File: src/rtl/code_conv_pkg.sv
// Shared types and constants for the code_conv_pipe converter slice.
package code_conv_pkg;

    typedef enum logic [1:0] {
        MODE_PASS    = 2'd0,
        MODE_B2G     = 2'd1,
        MODE_G2B     = 2'd2,
        MODE_BCD2XS3 = 2'd3
    } mode_e;

    localparam logic [3:0] XS3_OFFSET = 4'd3;
    localparam logic [3:0] BCD_MAX    = 4'd9;

endpackage

File: src/rtl/code_conv_core.sv
// Combinational W-bit code converter: pass, bin->Gray, Gray->bin, BCD->excess-3.
module code_conv_core
    import code_conv_pkg::*;
#(
    parameter int W = 4
) (
    input  logic [W-1:0] data,
    input  mode_e        mode,
    output logic [W-1:0] res,
    output logic         err
);
    localparam int NUM_LANES = W / 4;

    logic [W-1:0]                g2b;
    logic [NUM_LANES-1:0][3:0]   xs3;
    logic [NUM_LANES-1:0]        nib_err;

    // Gray->binary bit i is the XOR of all Gray bits at or above i.
    for (genvar i = 0; i < W; i++) begin : g_g2b
        assign g2b[i] = ^data[W-1:i];
    end

    // Invalid BCD digits pass through untouched so the bad digit stays visible.
    for (genvar n = 0; n < NUM_LANES; n++) begin : g_nib
        logic [3:0] nib;
        assign nib        = data[4*n +: 4];
        assign nib_err[n] = (nib > BCD_MAX);
        assign xs3[n]     = nib_err[n] ? nib : nib + XS3_OFFSET;
    end

    always_comb begin
        res = data;
        err = 1'b0;
        case (mode)
            MODE_PASS:    res = data;
            MODE_B2G:     res = data ^ (data >> 1);
            MODE_G2B:     res = g2b;
            MODE_BCD2XS3: begin
                res = xs3;
                err = |nib_err;
            end
            default:      res = data;
        endcase
    end

endmodule

File: src/rtl/code_conv_pipe.sv
// Two-stage valid/ready code converter with delivered-word counter.
// Optional odd-parity output port out_par when CODE_CONV_PARITY_EN is defined.
module code_conv_pipe
    import code_conv_pkg::*;
#(
    parameter int W     = 4,
    parameter int CNT_W = 8
) (
    input  logic             clk,
    input  logic             rst,
    input  logic             in_valid,
    output logic             in_ready,
    input  logic [W-1:0]     in_data,
    input  logic [1:0]       in_mode,
    output logic             out_valid,
    input  logic             out_ready,
    output logic [W-1:0]     out_data,
    output logic             out_err,
`ifdef CODE_CONV_PARITY_EN
    output logic             out_par,
`endif
    output logic [CNT_W-1:0] out_cnt
);
    logic         s1_valid;
    logic [W-1:0] s1_data;
    mode_e        s1_mode;
    logic         s1_adv, s2_adv;
    logic [W-1:0] conv_data;
    logic         conv_err;

    assign s2_adv   = !out_valid | out_ready;
    assign s1_adv   = !s1_valid | s2_adv;
    assign in_ready = s1_adv;

    code_conv_core #(.W(W)) u_core (
        .data (s1_data),
        .mode (s1_mode),
        .res  (conv_data),
        .err  (conv_err)
    );

    always_ff @(posedge clk) begin
        if (rst) begin
            s1_valid  <= 1'b0;
            s1_data   <= '0;
            s1_mode   <= MODE_PASS;
            out_valid <= 1'b0;
            out_data  <= '0;
            out_err   <= 1'b0;
            out_cnt   <= '0;
`ifdef CODE_CONV_PARITY_EN
            out_par   <= 1'b0;
`endif
        end else begin
            if (s1_adv) begin
                s1_valid <= in_valid;
                if (in_valid) begin
                    s1_data <= in_data;
                    s1_mode <= mode_e'(in_mode);
                end
            end
            // Payload only moves with a valid word so a stalled output stays stable.
            if (s2_adv) begin
                out_valid <= s1_valid;
                if (s1_valid) begin
                    out_data <= conv_data;
                    out_err  <= conv_err;
`ifdef CODE_CONV_PARITY_EN
                    out_par  <= ~^conv_data;
`endif
                end
            end
            if (out_valid && out_ready)
                out_cnt <= out_cnt + 1'b1;
        end
    end

endmodule

File: config.mk
export PLATFORM = ihp-sg13g2
export DESIGN_NAME = code_conv_pipe
export DESIGN_NICKNAME = d
export VERILOG_FILES = /design/src/rtl/code_conv_pkg.sv /design/src/rtl/code_conv_core.sv /design/src/rtl/code_conv_pipe.sv
export SDC_FILE = /design/constraint.sdc
export NUM_CORES = 1
export LEC_CHECK = 0
export BUFFER_PORTS_ARGS = -buffer_cell sg13g2_buf_2
export CAP_MARGIN = 40
export CORE_UTILIZATION = 55
export CTS_CLUSTER_DIAMETER = 120
export DETAILED_ROUTE_END_ITERATION = 12
export PLACE_DENSITY = 0.77
export SLEW_MARGIN = 20
export SYNTH_ARGS = -nofsm -noshare
export SYNTH_HDL_FRONTEND = slang
export SYNTH_HIERARCHICAL = 1
export SYNTH_SLANG_ARGS = --single-unit
File: constraint.sdc
create_clock -name clk -period 1.3 [get_ports clk]
set_clock_uncertainty 0.1 [all_clocks]
set_input_delay 0.13 -clock clk [delete_from_list [all_inputs] [get_ports clk]]
set_output_delay 0.13 -clock clk [all_outputs]
set_load 0.1 [all_outputs]
# Word level (Yosys, flattened, before mapping)
# Cells that the tools add are included.
# word_totals
register_bits,21
word_cells,28
# classes
mux,3
eq_ne,3
n_bitwise,3
n_reduce_logical,9
n_addsub,2
order_cmp,1
# op_table
op,count
one-hot mux 4 bit (4 select lines),1
adder 8 x 1 -> 8 bit (second input constant),1
adder 4 x 2 -> 4 bit (second input constant),1
== test 2 bit (second input constant),2
> comparator 4 bit (second input constant),1
two-way mux 4 bit,1
AND reduction 2 bit,2
parity 4 bit,1
bitwise XOR 4 x 3 -> 4 bit,1
parity 3 bit,1
== test 2 x 1 -> 1 bit (second input constant),1
zero test 1 bit,2
zero test 2 bit,1
OR 1 bit,2
parity 2 bit,1
logical AND 1 bit,1
two-way mux 1 bit,1

# Logic depth before layout (Yosys ltp)
# Gate-level depths: netlist of the first run.
# logic_depth
ltp_word,4
mapped_depth,7
ltp_nobuf,6

# Hierarchy
# Netlist of the first run, hierarchy kept.
# modules_own_cells
mod,seq_area_each_um2,area_each_um2,cells_each,n_inst
code_conv_pipe,1028.8,1823.5,104,1
code_conv_core,0.0,484.3,49,1

# Worst setup path before layout of the first run
# OpenSTA, ideal clock, no wires.
# synth_timing
path_kind,reg2reg
startpoint,register out_valid
endpoint,register s1_data[1]
t_required_ps,1075
path_slack_ps,-100
n_path_buf,1
setup_ps,125
stages_incl_launch_ff,5
period_less_slack_ps,1400
arrival_time_ps,1176
path_cell_list,dfrbpq_1 nand3b_1 buf_4 a21o_1 a21oi_2
# synth_via
elab_chain_len,4
# synth_rtl
element,line,text
"start, declared",code_conv_pipe.sv:15,"output logic out_valid,"
"start signal, assigned",code_conv_pipe.sv:64,out_valid <= s1_valid;
zero test 1 bit,code_conv_pipe.sv:31,assign s2_adv = !out_valid | out_ready;
OR 1 bit,code_conv_pipe.sv:31,
OR 1 bit,code_conv_pipe.sv:32,assign s1_adv = !s1_valid | s2_adv;
named net in_ready,code_conv_pipe.sv:12,"output logic in_ready,"
AND reduction 2 bit (no source line),n/a,
"end signal, assigned",code_conv_pipe.sv:58,s1_data <= in_data;
"end, declared",code_conv_pipe.sv:25,logic [W-1:0] s1_data;
# The timed path passes the listed nets, and every way through them passes these cells.
# A chain may end at the register's enable or synchronous reset.

# Worst setup path after layout of the first run
# layout_timing
startpoint,register s1_mode[1]
endpoint,register out_data[2]
# layout_via
elab_chain_len,2
# layout_rtl
element,line,text
"start, declared",code_conv_pipe.sv:26,mode_e s1_mode;
"start signal, assigned",code_conv_pipe.sv:59,s1_mode <= mode_e'(in_mode);
== test 2 bit (tied with other cells),code_conv_core.sv:34,case (mode)
one-hot mux 4 bit (4 select lines) *,code_conv_core.sv:34,
named net conv_data[2],code_conv_pipe.sv:28,logic [W-1:0] conv_data;
"end signal, assigned",code_conv_pipe.sv:66,out_data <= conv_data;
"end, declared",code_conv_pipe.sv:17,"output logic [W-1:0] out_data,"
# The timed path passes the listed nets; every way through them passes the cells marked *.

==> results of run 1 <==
-- through the flow --
step	power, mW	hold WS, ps	utilization
floorplan	1.02	139	-
global placement	1.05	198	0.688
detailed placement	1.05	198	0.688
CTS	1.27	0.267	0.717
global route	1.32	13.3	0.730
finish	1.28	35.1	0.730
-- final cells by class --
class                           instances  area, µm²  share of cell area
Sequential cell                        21       1040               0.365
Timing Repair Buffer                   43        410               0.144
Clock inverter                          3       16.3             0.00575
Tie cell                               21        152              0.0536
Clock buffer                            5       45.4              0.0160
Inverter                               14       76.2              0.0268
Multi-Input combinational cell        110       1100               0.388
-- how the worst max path moves through the flow --
| stage | end | startpoint | slack (ps) |
|---|---|---|---|
| 2_1_floorplan | out_cnt[7]$_SDFFE_PP0P_ | out_cnt[2]$_SDFFE_PP0P_ | 40 |
| 3_3_place_gp | out_data[2]$_SDFFE_PP0P_ | s1_mode[1]$_SDFFE_PP0P_ | 90 |
| 3_5_place_dp | out_data[2]$_SDFFE_PP0P_ | s1_mode[1]$_SDFFE_PP0P_ | 70 |
| 4_1_cts | out_data[2]$_SDFFE_PP0P_ | s1_mode[1]$_SDFFE_PP0P_ | 40 |
| 5_1_grt | in_ready | s1_valid$_SDFFE_PP0P_ | 10 |
| 6_report | out_data[2]$_SDFFE_PP0P_ | s1_mode[1]$_SDFFE_PP0P_ | 90 |
-- flip-flops by register name (all words and copies together), names as in the netlist --
signal / cells
out_cnt: 8
out_data: 4
s1_data: 4
s1_mode: 2
out_err: 1
out_valid: 1
s1_valid: 1
-- power by group through the flow --
stage	sequential, mW	clock (mW)	combinational (mW)
2_1_floorplan	0.945	0	0.0759
3_3_place_gp	0.923	0	0.125
3_5_place_dp	0.925	0	0.128
4_1_cts	0.908	0.231	0.134
5_1_grt	0.911	0.251	0.155
6_report	0.910	0.224	0.142
-- per-layer routing --
metal / global-route usage / wire [µm]
Metal5: 0 / 0
Metal4: 0 / 117
Metal2: 0.160 / 2240
Metal3: 0.0908 / 1790
-- critical path, stage by stage, from the launching register on --
cell             delay (ps)
sg13g2_dfrbpq_2         240
sg13g2_buf_1            130
sg13g2_nand2_2          110
sg13g2_nand2b_1         140
sg13g2_a221oi_1         170
sg13g2_o21ai_1          100
sg13g2_nand3_1           60
sg13g2_a21oi_1           60
-- cells by family (layout without fill, tap and decap cells) --
family                 Yosys count  count (layout)  share of synthesized area
AND/OR/NAND/NOR                 62              62                      0.245
AO/OA/AOI/OAI                   40              40                      0.178
flip-flops                      21              21                      0.446
buffers and inverters           21              65                     0.0731
XOR/XNOR                         5               5                     0.0314
multiplexers                     3               3                     0.0236
other                            1              21                    0.00314
-- repair_timing --
action	4_1_cts	5_1_grt
hold buffers	3	3
setup endpoints to repair	0	2
gates resized for setup	0	2
setup buffers	0	0
endpoints found under the hold margin	3	3
-- cell usage in the layout (no fill, tap or decap), drive strengths merged --
master | netlist | routed
a21o | 6 | 6
buf | 7 | 42
xor2 | 3 | 3
o21ai | 13 | 13
dlygate4sd3 | 0 | 6
xnor2 | 2 | 2
or2 | 2 | 2
nor2b | 9 | 9
a22oi | 3 | 3
a221oi | 2 | 2
nand4 | 3 | 3
nand2b | 2 | 2
tiehi | 1 | 21
nand3 | 17 | 17
inv | 14 | 17
and4 | 1 | 1
mux2 | 3 | 3
nor2 | 12 | 12
dfrbpq | 21 | 21
nand3b | 3 | 3
nand2 | 4 | 4
nor3 | 6 | 6
and2 | 3 | 3
a21oi | 16 | 16
==> results list, run 1 <==
- Startpoint of the worst register-to-register path: s1_mode[1]$_SDFFE_PP0P_
- Across the run, the number of max-cap violations was 0.
* Register-to-register setup slack: 90 ps
* Design Area, Final: 2840 µm²
- Number of clock buffers inserted by TritonCTS: 5
* Post-route setup TNS: 0 ps
- Of the total power, the clock network draws 0.176.
- The layout has between 150 and 200 filler cells.
- Placement Cell Area: 2680 µm²
- Count of warnings emitted by yosys: 4
- Buffer levels on the longest clock path: 2
- The share of total power dissipated in sequential elements is 0.713.
- Final wirelength: around 4200 µm
- Setup CP Type: reg -> reg
* DRC violation count after routing: 0
- From left edge to right edge, the die measures approximately 100 µm.
- The number of hold violations in the final report came to 0.
* Root buffer selected by CTS: sg13g2_buf_2
- Post-DR vias/cell: approximately 5.6
- The worst setup path is launched from a flop.
* Largest voltage drop on the vdd net: around 6400 µV
* HPWL Detailed: roughly 3200 µm
- Of the cells placed in the final design, the portion with a size suffix greater than 1 is 0.180.
- Cell with the most instances after synthesis: sg13g2_dfrbpq_1
* Number of global-route vias before repair: 1214
* Mapped Area: 2310 µm²
- The core region is slightly below 4000 µm².
- The number of placed instances, taps included, is 203.
- Routability-driven placement finished with a final weighted congestion of approximately 0.5.
- Number of antenna violations at the first check in global routing: 0
- First-pass GRT wire length: around 6500 µm
- The routed layout has between 1000 and 1500 vias.
- Largest net degree at the start of global routing: 9
- Run status: completed
- Switching power share of the total: 0.194
* Top cells by instance count after synthesis: 21 x sg13g2_dfrbpq_1, 17 x sg13g2_nand3_1, 14 x sg13g2_a21oi_1, 14 x sg13g2_inv_1, 13 x sg13g2_o21ai_1
- Top cell type's share of synthesized area: 0.446
- Average detailed-routed wire length per instance: between 15 and 20 µm
- The initialized floorplan defines 16 standard-cell rows.
- Internal power comes to between 1 and 1.5 mW.
- Initial Util: 0.593
- Power per cell area: about 450 nW/µm²
- Transition time at the pin with the least slew margin: between 200 and 250 ps
* Global-route congestion overflow total: 0
- Sink Count: 21
* Highest attainable clock frequency: between 800 and 900 MHz
* DIE AREA: between 9000 and 10000 µm²
- Count of H-tree levels built during CTS: 2
* Total count of max-transition violations in the final report: 0
- Crit path required time: about 1300 ps
- Worst Hold Launch: in_valid
- Share of the clock period used by the worst path after layout: 0.934
- Minimum clock period: 1210 ps
* Number of port buffers: 24
* Final setup violation count: 0
- For hold timing, the worst endpoint is s1_mode[1]$_SDFFE_PP0P_.
- Endpoint of the lowest-slack register-to-register path: out_data[2]$_SDFFE_PP0P_
* Worst setup margin: between 80 and 90 ps
- 25 I/O pins were placed.
- Post-layout nets: 226
- Unrepaired setup endpoints after global routing: false
- Prior to clock tree synthesis, the placed netlist has a worst setup slack of around 67 ps.
* Iter 0 DRT Violations: a little over 50
- The most used flip-flop cell after synthesis is sg13g2_dfrbpq_1.
- In this run the static leakage power is about 80 nW.
* Final antenna diode count: 0
* Logic gate share of total power: 0.111
- Worst-path clk slew: 60 ps
- The number of different library cells used by synthesis comes to 30.
* Clock latency of the later-clocked register in the worst-skew pair: 200 ps
- Average cell area after synthesis: approximately 15 µm²
- Synthesized instance count: between 150 and 200
- Classification of the worst-slack hold path: in -> reg
* Relative area change from synthesis to final layout: 23.1%
- For this design the total switching power over the nets is 0.247 mW.
* Sequential element share of the synthesized area: 0.446
- The worst setup path is captured at a flop.
- The floorplan step set the die height to 99.8 µm.
* Crit Path Max Fanout: 7
* Number of instances on the worst hold path: 3
- Relative slew margins: 0.911
* Pins over their fanout limit: 0
- GRT Total Usage: 0.0606
* Post-DRT Antenna Nets: 0
- The number of cells on the worst reg-to-reg path is 7.
* Library cell occupying the most area in the post-synthesis netlist: sg13g2_dfrbpq_1
- TritonCTS clock tree: built
* Number of synthesized register bits: 21
- Final instance count without filler cells: approximately 220
- Number of well taps: 0
* Largest cells by area after synthesis: sg13g2_dfrbpq_1 45%, sg13g2_nand3_1 6.7%, sg13g2_a21oi_1 5.5%
* WP data arrival: 1200 ps
- Initial DRT Pass Iterations: 4
No activity file was read; power rests on OpenSTA's default activity.
==> run 2, diff against run 1 <==
--- a/config.mk
+++ b/config.mk
@@ -5,12 +5,15 @@
 export SDC_FILE = /design/constraint.sdc
 export NUM_CORES = 1
 export LEC_CHECK = 0
+export ABC_AREA = 1
 export BUFFER_PORTS_ARGS = -buffer_cell sg13g2_buf_2
 export CAP_MARGIN = 40
-export CORE_UTILIZATION = 55
+export CORE_AREA = 18 18 81 84
 export CTS_CLUSTER_DIAMETER = 120
 export DETAILED_ROUTE_END_ITERATION = 12
-export PLACE_DENSITY = 0.77
+export DIE_AREA = 0 0 99 102
+export PLACE_DENSITY = 0.75
+export REMOVE_ABC_BUFFERS = 1
 export SLEW_MARGIN = 20
 export SYNTH_ARGS = -nofsm -noshare
 export SYNTH_HDL_FRONTEND = slang
==> results list, run 2 <==
- Root buffer selected by CTS: sg13g2_buf_2
* Most common cell after layout, fill and taps aside: sg13g2_buf_2
* Relative area change from synthesis to final layout: 21.1%
- Synthesized instance count: 143 (-6.5%)
- The maximum fanout along the worst path is 5 (-2).
* Number of antenna violations at the first check in global routing: 0 (unchanged)
- The library cells used most frequently in the layout, excluding fill and tap cells, are 29 x sg13g2_buf_2, 25 x sg13g2_inv_1, 21 x sg13g2_dfrbpq_1, 21 x sg13g2_tiehi, 17 x sg13g2_a21oi_1.
* Share of the clock period used by the worst path after layout: 0.882 (-0.0521)
* Horizontal die dimension: 99 µm (-0.78%)
- Fill cell count: 225 (+21%)
- Initial DRT Pass Iterations: 4 (unchanged)
- The post-placement worst setup slack is 177 ps (+109 ps).
* Total count of max-transition violations in the final report: 0 (unchanged)
- Final setup violation count: 0 (unchanged)
- The power density over the cells was 528 nW/µm² (+17%).
* Classification of the worst-slack hold path: in -> reg
- Pins over their fanout limit: 0 (unchanged)
- The netlist area before placement was 2060 µm² (-11%).
* Number of gates resized after CTS: 0 (unchanged)
* Run status: completed
- Global-route congestion overflow total: 0 (unchanged)
- The overall die area is 10100 µm² (+1.4%).
- Post-DRT Antenna Nets: 0 (unchanged)
- The total number of yosys warnings came to 4 (unchanged).
* Hold buffer count at cts: 0 (-3)
- Minimum clock period: 1150 ps (-67.8 ps)
- Number of port buffers: 24 (unchanged)
- Setup repair after global routing left no endpoint under its margin.
- Sink Count: 21 (unchanged)
- Largest registers: out_cnt (8), out_data (4), s1_data (4)
* Relative slew margins: 0.912 (+0.00165)
- Slowest stage cell on the critical path: sg13g2_dfrbpq_1
- The required time at the endpoint of the critical path was 1290 ps (about the same).
* Top cell type's share of synthesized area: 0.498 (+0.0525)
* Average cell area after synthesis: 14.4 µm² (-4.3%)
- Number of setup buffers added after CTS: 0 (unchanged)
- The number of maximum-capacitance constraint violations was 0 (unchanged).
* Worst-path clk slew: 60 ps (about the same)
- Worst setup margin: 154 ps (+67.8 ps)
- Largest voltage drop on the vdd net: 5500 µV (-14%)
- sg13g2_inv_1 is the most common cell in the netlist.
- DRC violation count after routing: 0 (unchanged)
* Final wirelength: 3580 µm (-14%)
- Crit. End Element: flop
- Iter 0 DRT Violations: 87 (+71%)
- The count of vias placed by the detailed router is 987 (-19%).
- The later-pin clock latency in the skew report is 200 ps (about the same).
- Largest cells by area after synthesis: sg13g2_dfrbpq_1 50%, sg13g2_a21oi_1 7.5%, sg13g2_o21ai_1 6.6%
- Placeable core region: 4010 µm² (+3.1%)
- Initial Util: 0.515 (-0.0784)
* Overall power: 1.32 mW (+3.3%)
* GRT Total Usage: 0.0526 (-0.00803)
* Setup CP Type: reg -> reg
* Top cells by instance count after synthesis: 22 x sg13g2_inv_1, 21 x sg13g2_dfrbpq_1, 17 x sg13g2_a21oi_1
- The antenna diode count is 0 (unchanged).
- The delay contributed by the slowest stage of the critical path came to 250 ps (about the same).
* Inst Count DP: 189 (-6.9%)
- The worst-case clock buffer depth was 2 (unchanged).
- Number of instances on the worst hold path: 3 (unchanged)
- The via count of the first global-routing pass was 971 (-20%).
- Register-to-register setup slack: 150 ps (+70 ps)
* WP data arrival: 1130 ps (-70 ps)
- The final RePlAce weighted congestion is 0.468 (-7.6%).
* Register Area: 1030 µm² (-0.87%)
- Most used flip-flop cell after synthesis: sg13g2_dfrbpq_1
- Number of clock buffers inserted by TritonCTS: 5 (unchanged)
- Number of well taps: 0 (unchanged)
* Area of the multi-input gates: 851 µm² (-23%)
- DIE HEIGHT: 102 µm (+2.2%)
- Average detailed-routed wire length per instance: 18.2 µm (-5.0%)
- Total number of placement rows: 17 (+1)
* Count of H-tree levels built during CTS: 2 (unchanged)
* Leakage Power: 102 nW (+27%)
- HPWL Detailed: 2840 µm (-10%)
- The count of state elements after synthesis is 21 (unchanged).
- TritonCTS clock tree: built
- STA classifies the critical path startpoint as a flop.
- Library cell occupying the most area in the post-synthesis netlist: sg13g2_dfrbpq_1
- CP Cell Sequence: nand2_2, nor2_2, nand3_1, nor2b_2, nand2_2, nand2b_2, nor2b_2
- The mean number of vias per cell is 5.01 (-11%).
* Fraction of layout instances using a drive strength above 1: 0.203 (+0.0233)
* Sequential element share of the synthesized area: 0.498 (+0.0525)
* First-pass GRT wire length: 5780 µm (-12%)
- The post-synthesis cell type count was 22 (-27%).
- Largest register FFs: 8 (unchanged)
- The fmax came to 872 MHz (+5.9%).
* Largest net degree at the start of global routing: 9 (unchanged)
* I/O pin count: 25 (unchanged)
- The actual transition at the worst max-transition pin is 220 ps (-4.13 ps).
- Post-route setup TNS: 0 ps (unchanged)
- Top reg by flops: out_cnt
- The final non-filler cell total was 197 (-9.2%).
* Count of endpoints failing hold in the final timing report: 0 (unchanged)
- The net total in the final layout was 206 (-8.8%).
- Worst-case hold slack: 29.7 ps (-5.42 ps)
* Number of cells on the worst reg-to-reg path: 7 (unchanged)
==> run 2: changes by cell type after synthesis, sizes merged, moves of 3 or more <==
cell	before	now
nand3	17	7
nand3b	3	0
and2	3	0
nand4	3	0
a21o	6	0
mux2	3	0
buf	7	4
nor2b	9	5
inv	14	24
nand2	4	21
==> run 2: cell type report <==
cell class	instances	share of cell area
Sequential cell	21	0.411
Multi-Input combinational cell	93	0.340
Timing Repair Buffer	30	0.104
Tie cell	21	0.0610
Inverter	24	0.0581
Clock buffer	5	0.0181
Clock inverter	3	0.00653
==> run 2: through the flow <==
step / util / instance area (µm²)
finish: 0.624 / 2500
floorplan: - / 2180
detailed placement: 0.608 / 2440
global route: 0.624 / 2500
global placement: 0.608 / 2440
CTS: 0.624 / 2500
==> run 2: cells by family after synthesis <==
kind of cell	after synthesis	share of synthesized area
buf+inv	28	0.0861
other cells	1	0.00352
compound gates	33	0.146
simple gates	55	0.231
xor+xnor	5	0.0352
flops	21	0.498
==> run 2: path summary, 6_finish.rpt <==
| path | endpoint | startpoint |
|---|---|---|
| worst max-delay path | out_cnt[7]$_SDFFE_PP0P_ | out_valid$_SDFFE_PP0P_ |
| worst min-delay path | s1_data[0]$_SDFFE_PP0P_ | in_data[0] |
| worst max register to register | out_cnt[7]$_SDFFE_PP0P_ | out_valid$_SDFFE_PP0P_ |
| worst min register to register | out_data[1]$_SDFFE_PP0P_ | out_data[1]$_SDFFE_PP0P_ |
==> run 2: power breakdown <==
| group | internal, mW | switching, mW |
|---|---|---|
| sequential | 0.899 | 0.0215 |
| clock | 0.0839 | 0.145 |
| combinational | 0.0506 | 0.119 |
| total | 1.03 | 0.285 |
==> run 2: per-layer routing <==
layer   part of all wire  wire length, µm  global-route usage  up-vias
Metal1                 -                -                   -      561
Metal2              0.59             2100               0.143      403
Metal3              0.38             1350              0.0732       23
Metal4             0.036              129            0.000940        0
Metal5                 0                0                   0        -
==> run 2: worst max-delay path: cells and delay by family (launching register included) <==
kind	cells	cell delay [ps]
flops	1	250
simple gates	7	680
==> run 3, diff against run 2 <==
--- a/config.mk
+++ b/config.mk
@@ -8,14 +8,14 @@
 export ABC_AREA = 1
 export BUFFER_PORTS_ARGS = -buffer_cell sg13g2_buf_2
 export CAP_MARGIN = 40
-export CORE_AREA = 18 18 81 84
+export CELL_PAD_IN_SITES_DETAIL_PLACEMENT = 1
+export CELL_PAD_IN_SITES_GLOBAL_PLACEMENT = 2
+export CORE_UTILIZATION = 34
 export CTS_CLUSTER_DIAMETER = 120
 export DETAILED_ROUTE_END_ITERATION = 12
-export DIE_AREA = 0 0 99 102
-export PLACE_DENSITY = 0.75
+export PLACE_DENSITY = 0.76
 export REMOVE_ABC_BUFFERS = 1
 export SLEW_MARGIN = 20
 export SYNTH_ARGS = -nofsm -noshare
 export SYNTH_HDL_FRONTEND = slang
-export SYNTH_HIERARCHICAL = 1
 export SYNTH_SLANG_ARGS = --single-unit
==> results list, run 3 <==
- Run status: completed
- Unrepaired setup endpoints after global routing: false
- Max-cap viol count: 0 (unchanged)
* Crit Path Max Fanout: 8 (+3)
* Sink Count: 21 (unchanged)
- Crit. End Element: flop
- More flip-flops sit in one register than any other, and that register is out_cnt.
- Post-DRT Antenna Nets: 0 (unchanged)
* Iter 0 DRT Violations: 20 (-77%)
* Final standard cell utilization of the core: 0.446 (-0.178)
- Post-DR vias/cell: 5.08 (+1.4%)
* Number of antenna violations at the first check in global routing: 0 (unchanged)
- The core footprint is 5480 µm² (+37%).
* Initial DRT Pass Iterations: 4 (unchanged)
- The count of vias placed by the detailed router came to 950 (-3.7%).
- Worst Hold Launch: in_valid
* Count of endpoints failing hold in the final timing report: 0 (unchanged)
* Number of global-route vias before repair: 1062 (+9.4%)
- The combined global-route utilization of all metal layers was 0.0452 (-0.00735).
- The wire length of the first global-routing pass was 6210 µm (+7.4%).
- Leakage Power: 178 nW (+74%)
* Largest register FFs: 8 (unchanged)
* Final antenna diode count: 0 (unchanged)
* Crit path required time: 1270 ps (-20 ps)
- Pins over their fanout limit: 0 (unchanged)
* DIE HEIGHT: 112 µm (+9.4%)
- Startpoint class of the critical path: flop
- The number of pins with negative max-slew slack in the final report is 0 (unchanged).
* Most used flip-flop cell after synthesis: sg13g2_dfrbpq_1
- Of all cell types, the one taking the most synthesized area is sg13g2_dfrbpq_1.
* Classification of the worst-slack hold path: in -> reg
- The worst setup path is of the reg -> reg kind.
- Top cell type's share of synthesized area: 0.516 (+0.0177)
* Number of clock buffers inserted by TritonCTS: 5 (unchanged)
- Total number of placement rows: 19 (+2)
- Startpoint of the worst register-to-register path: out_valid$_SDFFE_PP0P_
- The H-tree depth is 2 (unchanged).
* Most frequent cells in the layout: 24 x sg13g2_buf_2, 21 x sg13g2_dfrbpq_1, 21 x sg13g2_tiehi
- Average cell area after synthesis: 15.0 µm² (+3.8%)
* Number of synthesized register bits: 21 (unchanged)
- Sequential element share of the synthesized area: 0.516 (+0.0177)
- The netlist area before placement came to 1990 µm² (-3.4%).
- Placement Cell Area: 2350 µm² (-3.5%)
- Largest net degree at the start of global routing: 9 (unchanged)
- I/O pin count: 25 (unchanged)
- Largest voltage drop on the vdd net: 4340 µV (-21%)
- The later-pin clock latency in the skew report was 190 ps (about the same).
* Number of setup buffers added after CTS: 0 (unchanged)
* Largest cells by area after synthesis: sg13g2_dfrbpq_1 52%, sg13g2_a21oi_1 7.3%, sg13g2_o21ai_1 5.9%
* Buffer levels on the longest clock path: 2 (unchanged)
* Post-layout nets: 196 (-4.9%)
- Count of warnings emitted by yosys: 1 (-3)
- The effective utilization at floorplan was 0.364 (-0.151).
* Hold buffer count at cts: 0 (unchanged)
- Number of port buffers: 24 (unchanged)
* Minimum clock period: 1070 ps (-77.2 ps)
- Root buffer selected by CTS: sg13g2_buf_4
* Fraction of layout instances using a drive strength above 1: 0.198 (-0.00518)
- DIE AREA: 12500 µm² (+23%)
* Transition time at the pin with the least slew margin: 220 ps (-0.111 ps)
- Share of the clock period used by the worst path after layout: 0.822 (-0.0594)
- Cell with the most instances after synthesis: sg13g2_dfrbpq_1
- Top cells by instance count after synthesis: 21 x sg13g2_dfrbpq_1, 17 x sg13g2_inv_1, 16 x sg13g2_a21oi_1, 16 x sg13g2_nor2_1
* Register-to-register setup slack: 230 ps (+80 ps)
- Relative area change from synthesis to final layout: 22.5%
* Highest attainable clock frequency: 935 MHz (+7.2%)
* Relative slew margins: 0.912 (about the same)
* TritonCTS clock tree: built
- Distinct cell type count after synthesis: 23 (+4.5%)
* Number of gates resized after CTS: 0 (unchanged)
- The width of the die was 112 µm (+13%).
- Final wirelength: 3650 µm (+1.9%)
* DRC violation count after routing: 0 (unchanged)
- Power per cell area: 564 nW/µm² (+7.0%)
* Worst-path clk slew: 40 ps (-20 ps)
- The endpoint arrival time on the critical path was 1040 ps (-90 ps).
- Number of well taps: 0 (unchanged)
- The most critical setup path has its startpoint at out_valid$_SDFFE_PP0P_.
* HPWL Detailed: 2960 µm (+4.1%)
- Synthesized instance count: 133 (-7.0%)
* Most common cell after layout, fill and taps aside: sg13g2_buf_2
- Final setup violation count: 0 (unchanged)
- The count of fill cells added during filler insertion was 423 (+88%).
* RD Place Congestion: 0.469 (+0.24%)
- Largest registers: out_cnt (8), out_data (4), s1_data (4)
- Average detailed-routed wire length per instance: 19.5 µm (+7.3%)
- Design Area, Final: 2440 µm² (-2.3%)
- The overall overflow remaining after global route came to 0 (unchanged).
==> run 3: cell count changes after synthesis, sizes merged, moves of 2 or more <==
cell,previous run,this run
inv,24,18
nand2,21,16
nand2b,4,2
nand3,7,5
nand3b,0,2
nor2,10,16
nor2b,5,3
nor3,8,13
o21ai,15,13
xnor2,4,2
==> run 3: path summary, 6_finish.rpt <==
path                             endpoint  cells after the start
setup / recovery  s1_mode[1]$_SDFFE_PP0P_                      5
hold / removal      s1_valid$_SDFFE_PP0P_                      3
setup reg to reg  s1_mode[1]$_SDFFE_PP0P_                      5
hold reg to reg   out_cnt[5]$_SDFFE_PP0P_                      2
==> run 3: area by class of cell <==
type	count	area, µm²	area share
clock buffer	5	72.6	0.0297
clock inverter	3	16.3	0.00669
tie	21	152	0.0624
inverter	18	99.8	0.0409
timing repair buffer	29	254	0.104
multi-input combinational	90	818	0.335
sequential	21	1030	0.421
==> run 3: logic make-up (layout without fill, tap and decap cells) <==
| group | count (synthesis) | count (layout) | share of synthesized area |
|---|---|---|---|
| and+or+nand+nor | 57 | 57 | 0.249 |
| AOI/OAI and AO/OA | 30 | 30 | 0.139 |
| other | 1 | 21 | 0.00364 |
| xor gates and xnor gates | 3 | 3 | 0.0218 |
| buffers and inverters | 21 | 55 | 0.0701 |
| DFF | 21 | 21 | 0.516 |
==> run 3: metal layers <==
metal,wire length [µm],up-vias,track usage
Metal5,0,-,0
Metal4,23,0,0
Metal2,1920,406,0.111
Metal3,1700,4,0.0745
Metal1,-,540,-
==> run 3: worst max-delay path, stage by stage (launching register included) <==
cell and delay [ps]:
sg13g2_dfrbpq_1 220, sg13g2_nand3_1 160, sg13g2_nand2_1 70, sg13g2_buf_1 170, sg13g2_buf_1 150, sg13g2_a21oi_1 80
==> run 3: stage by stage <==
step	TNS [ps]	total power, mW	setup WS [ps]	hold slack, ps	instances
4_1_cts	0	1.40	208	18.6	187
2_1_floorplan	-6150	1.04	-849	82.7	150
3_3_place_gp	0	1.09	222	208	179
3_5_place_dp	0	1.09	216	216	179
5_1_grt	0	1.45	118	35.0	187
6_report	0	1.38	231	29.4	187
==> run 3: power by group <==
part	total (mW)	switching [mW]	internal [mW]
Clock	0.299	0.150	0.149
Combinational	0.158	0.113	0.0447
Sequential	0.922	0.0172	0.905
Total	1.38	0.280	1.10
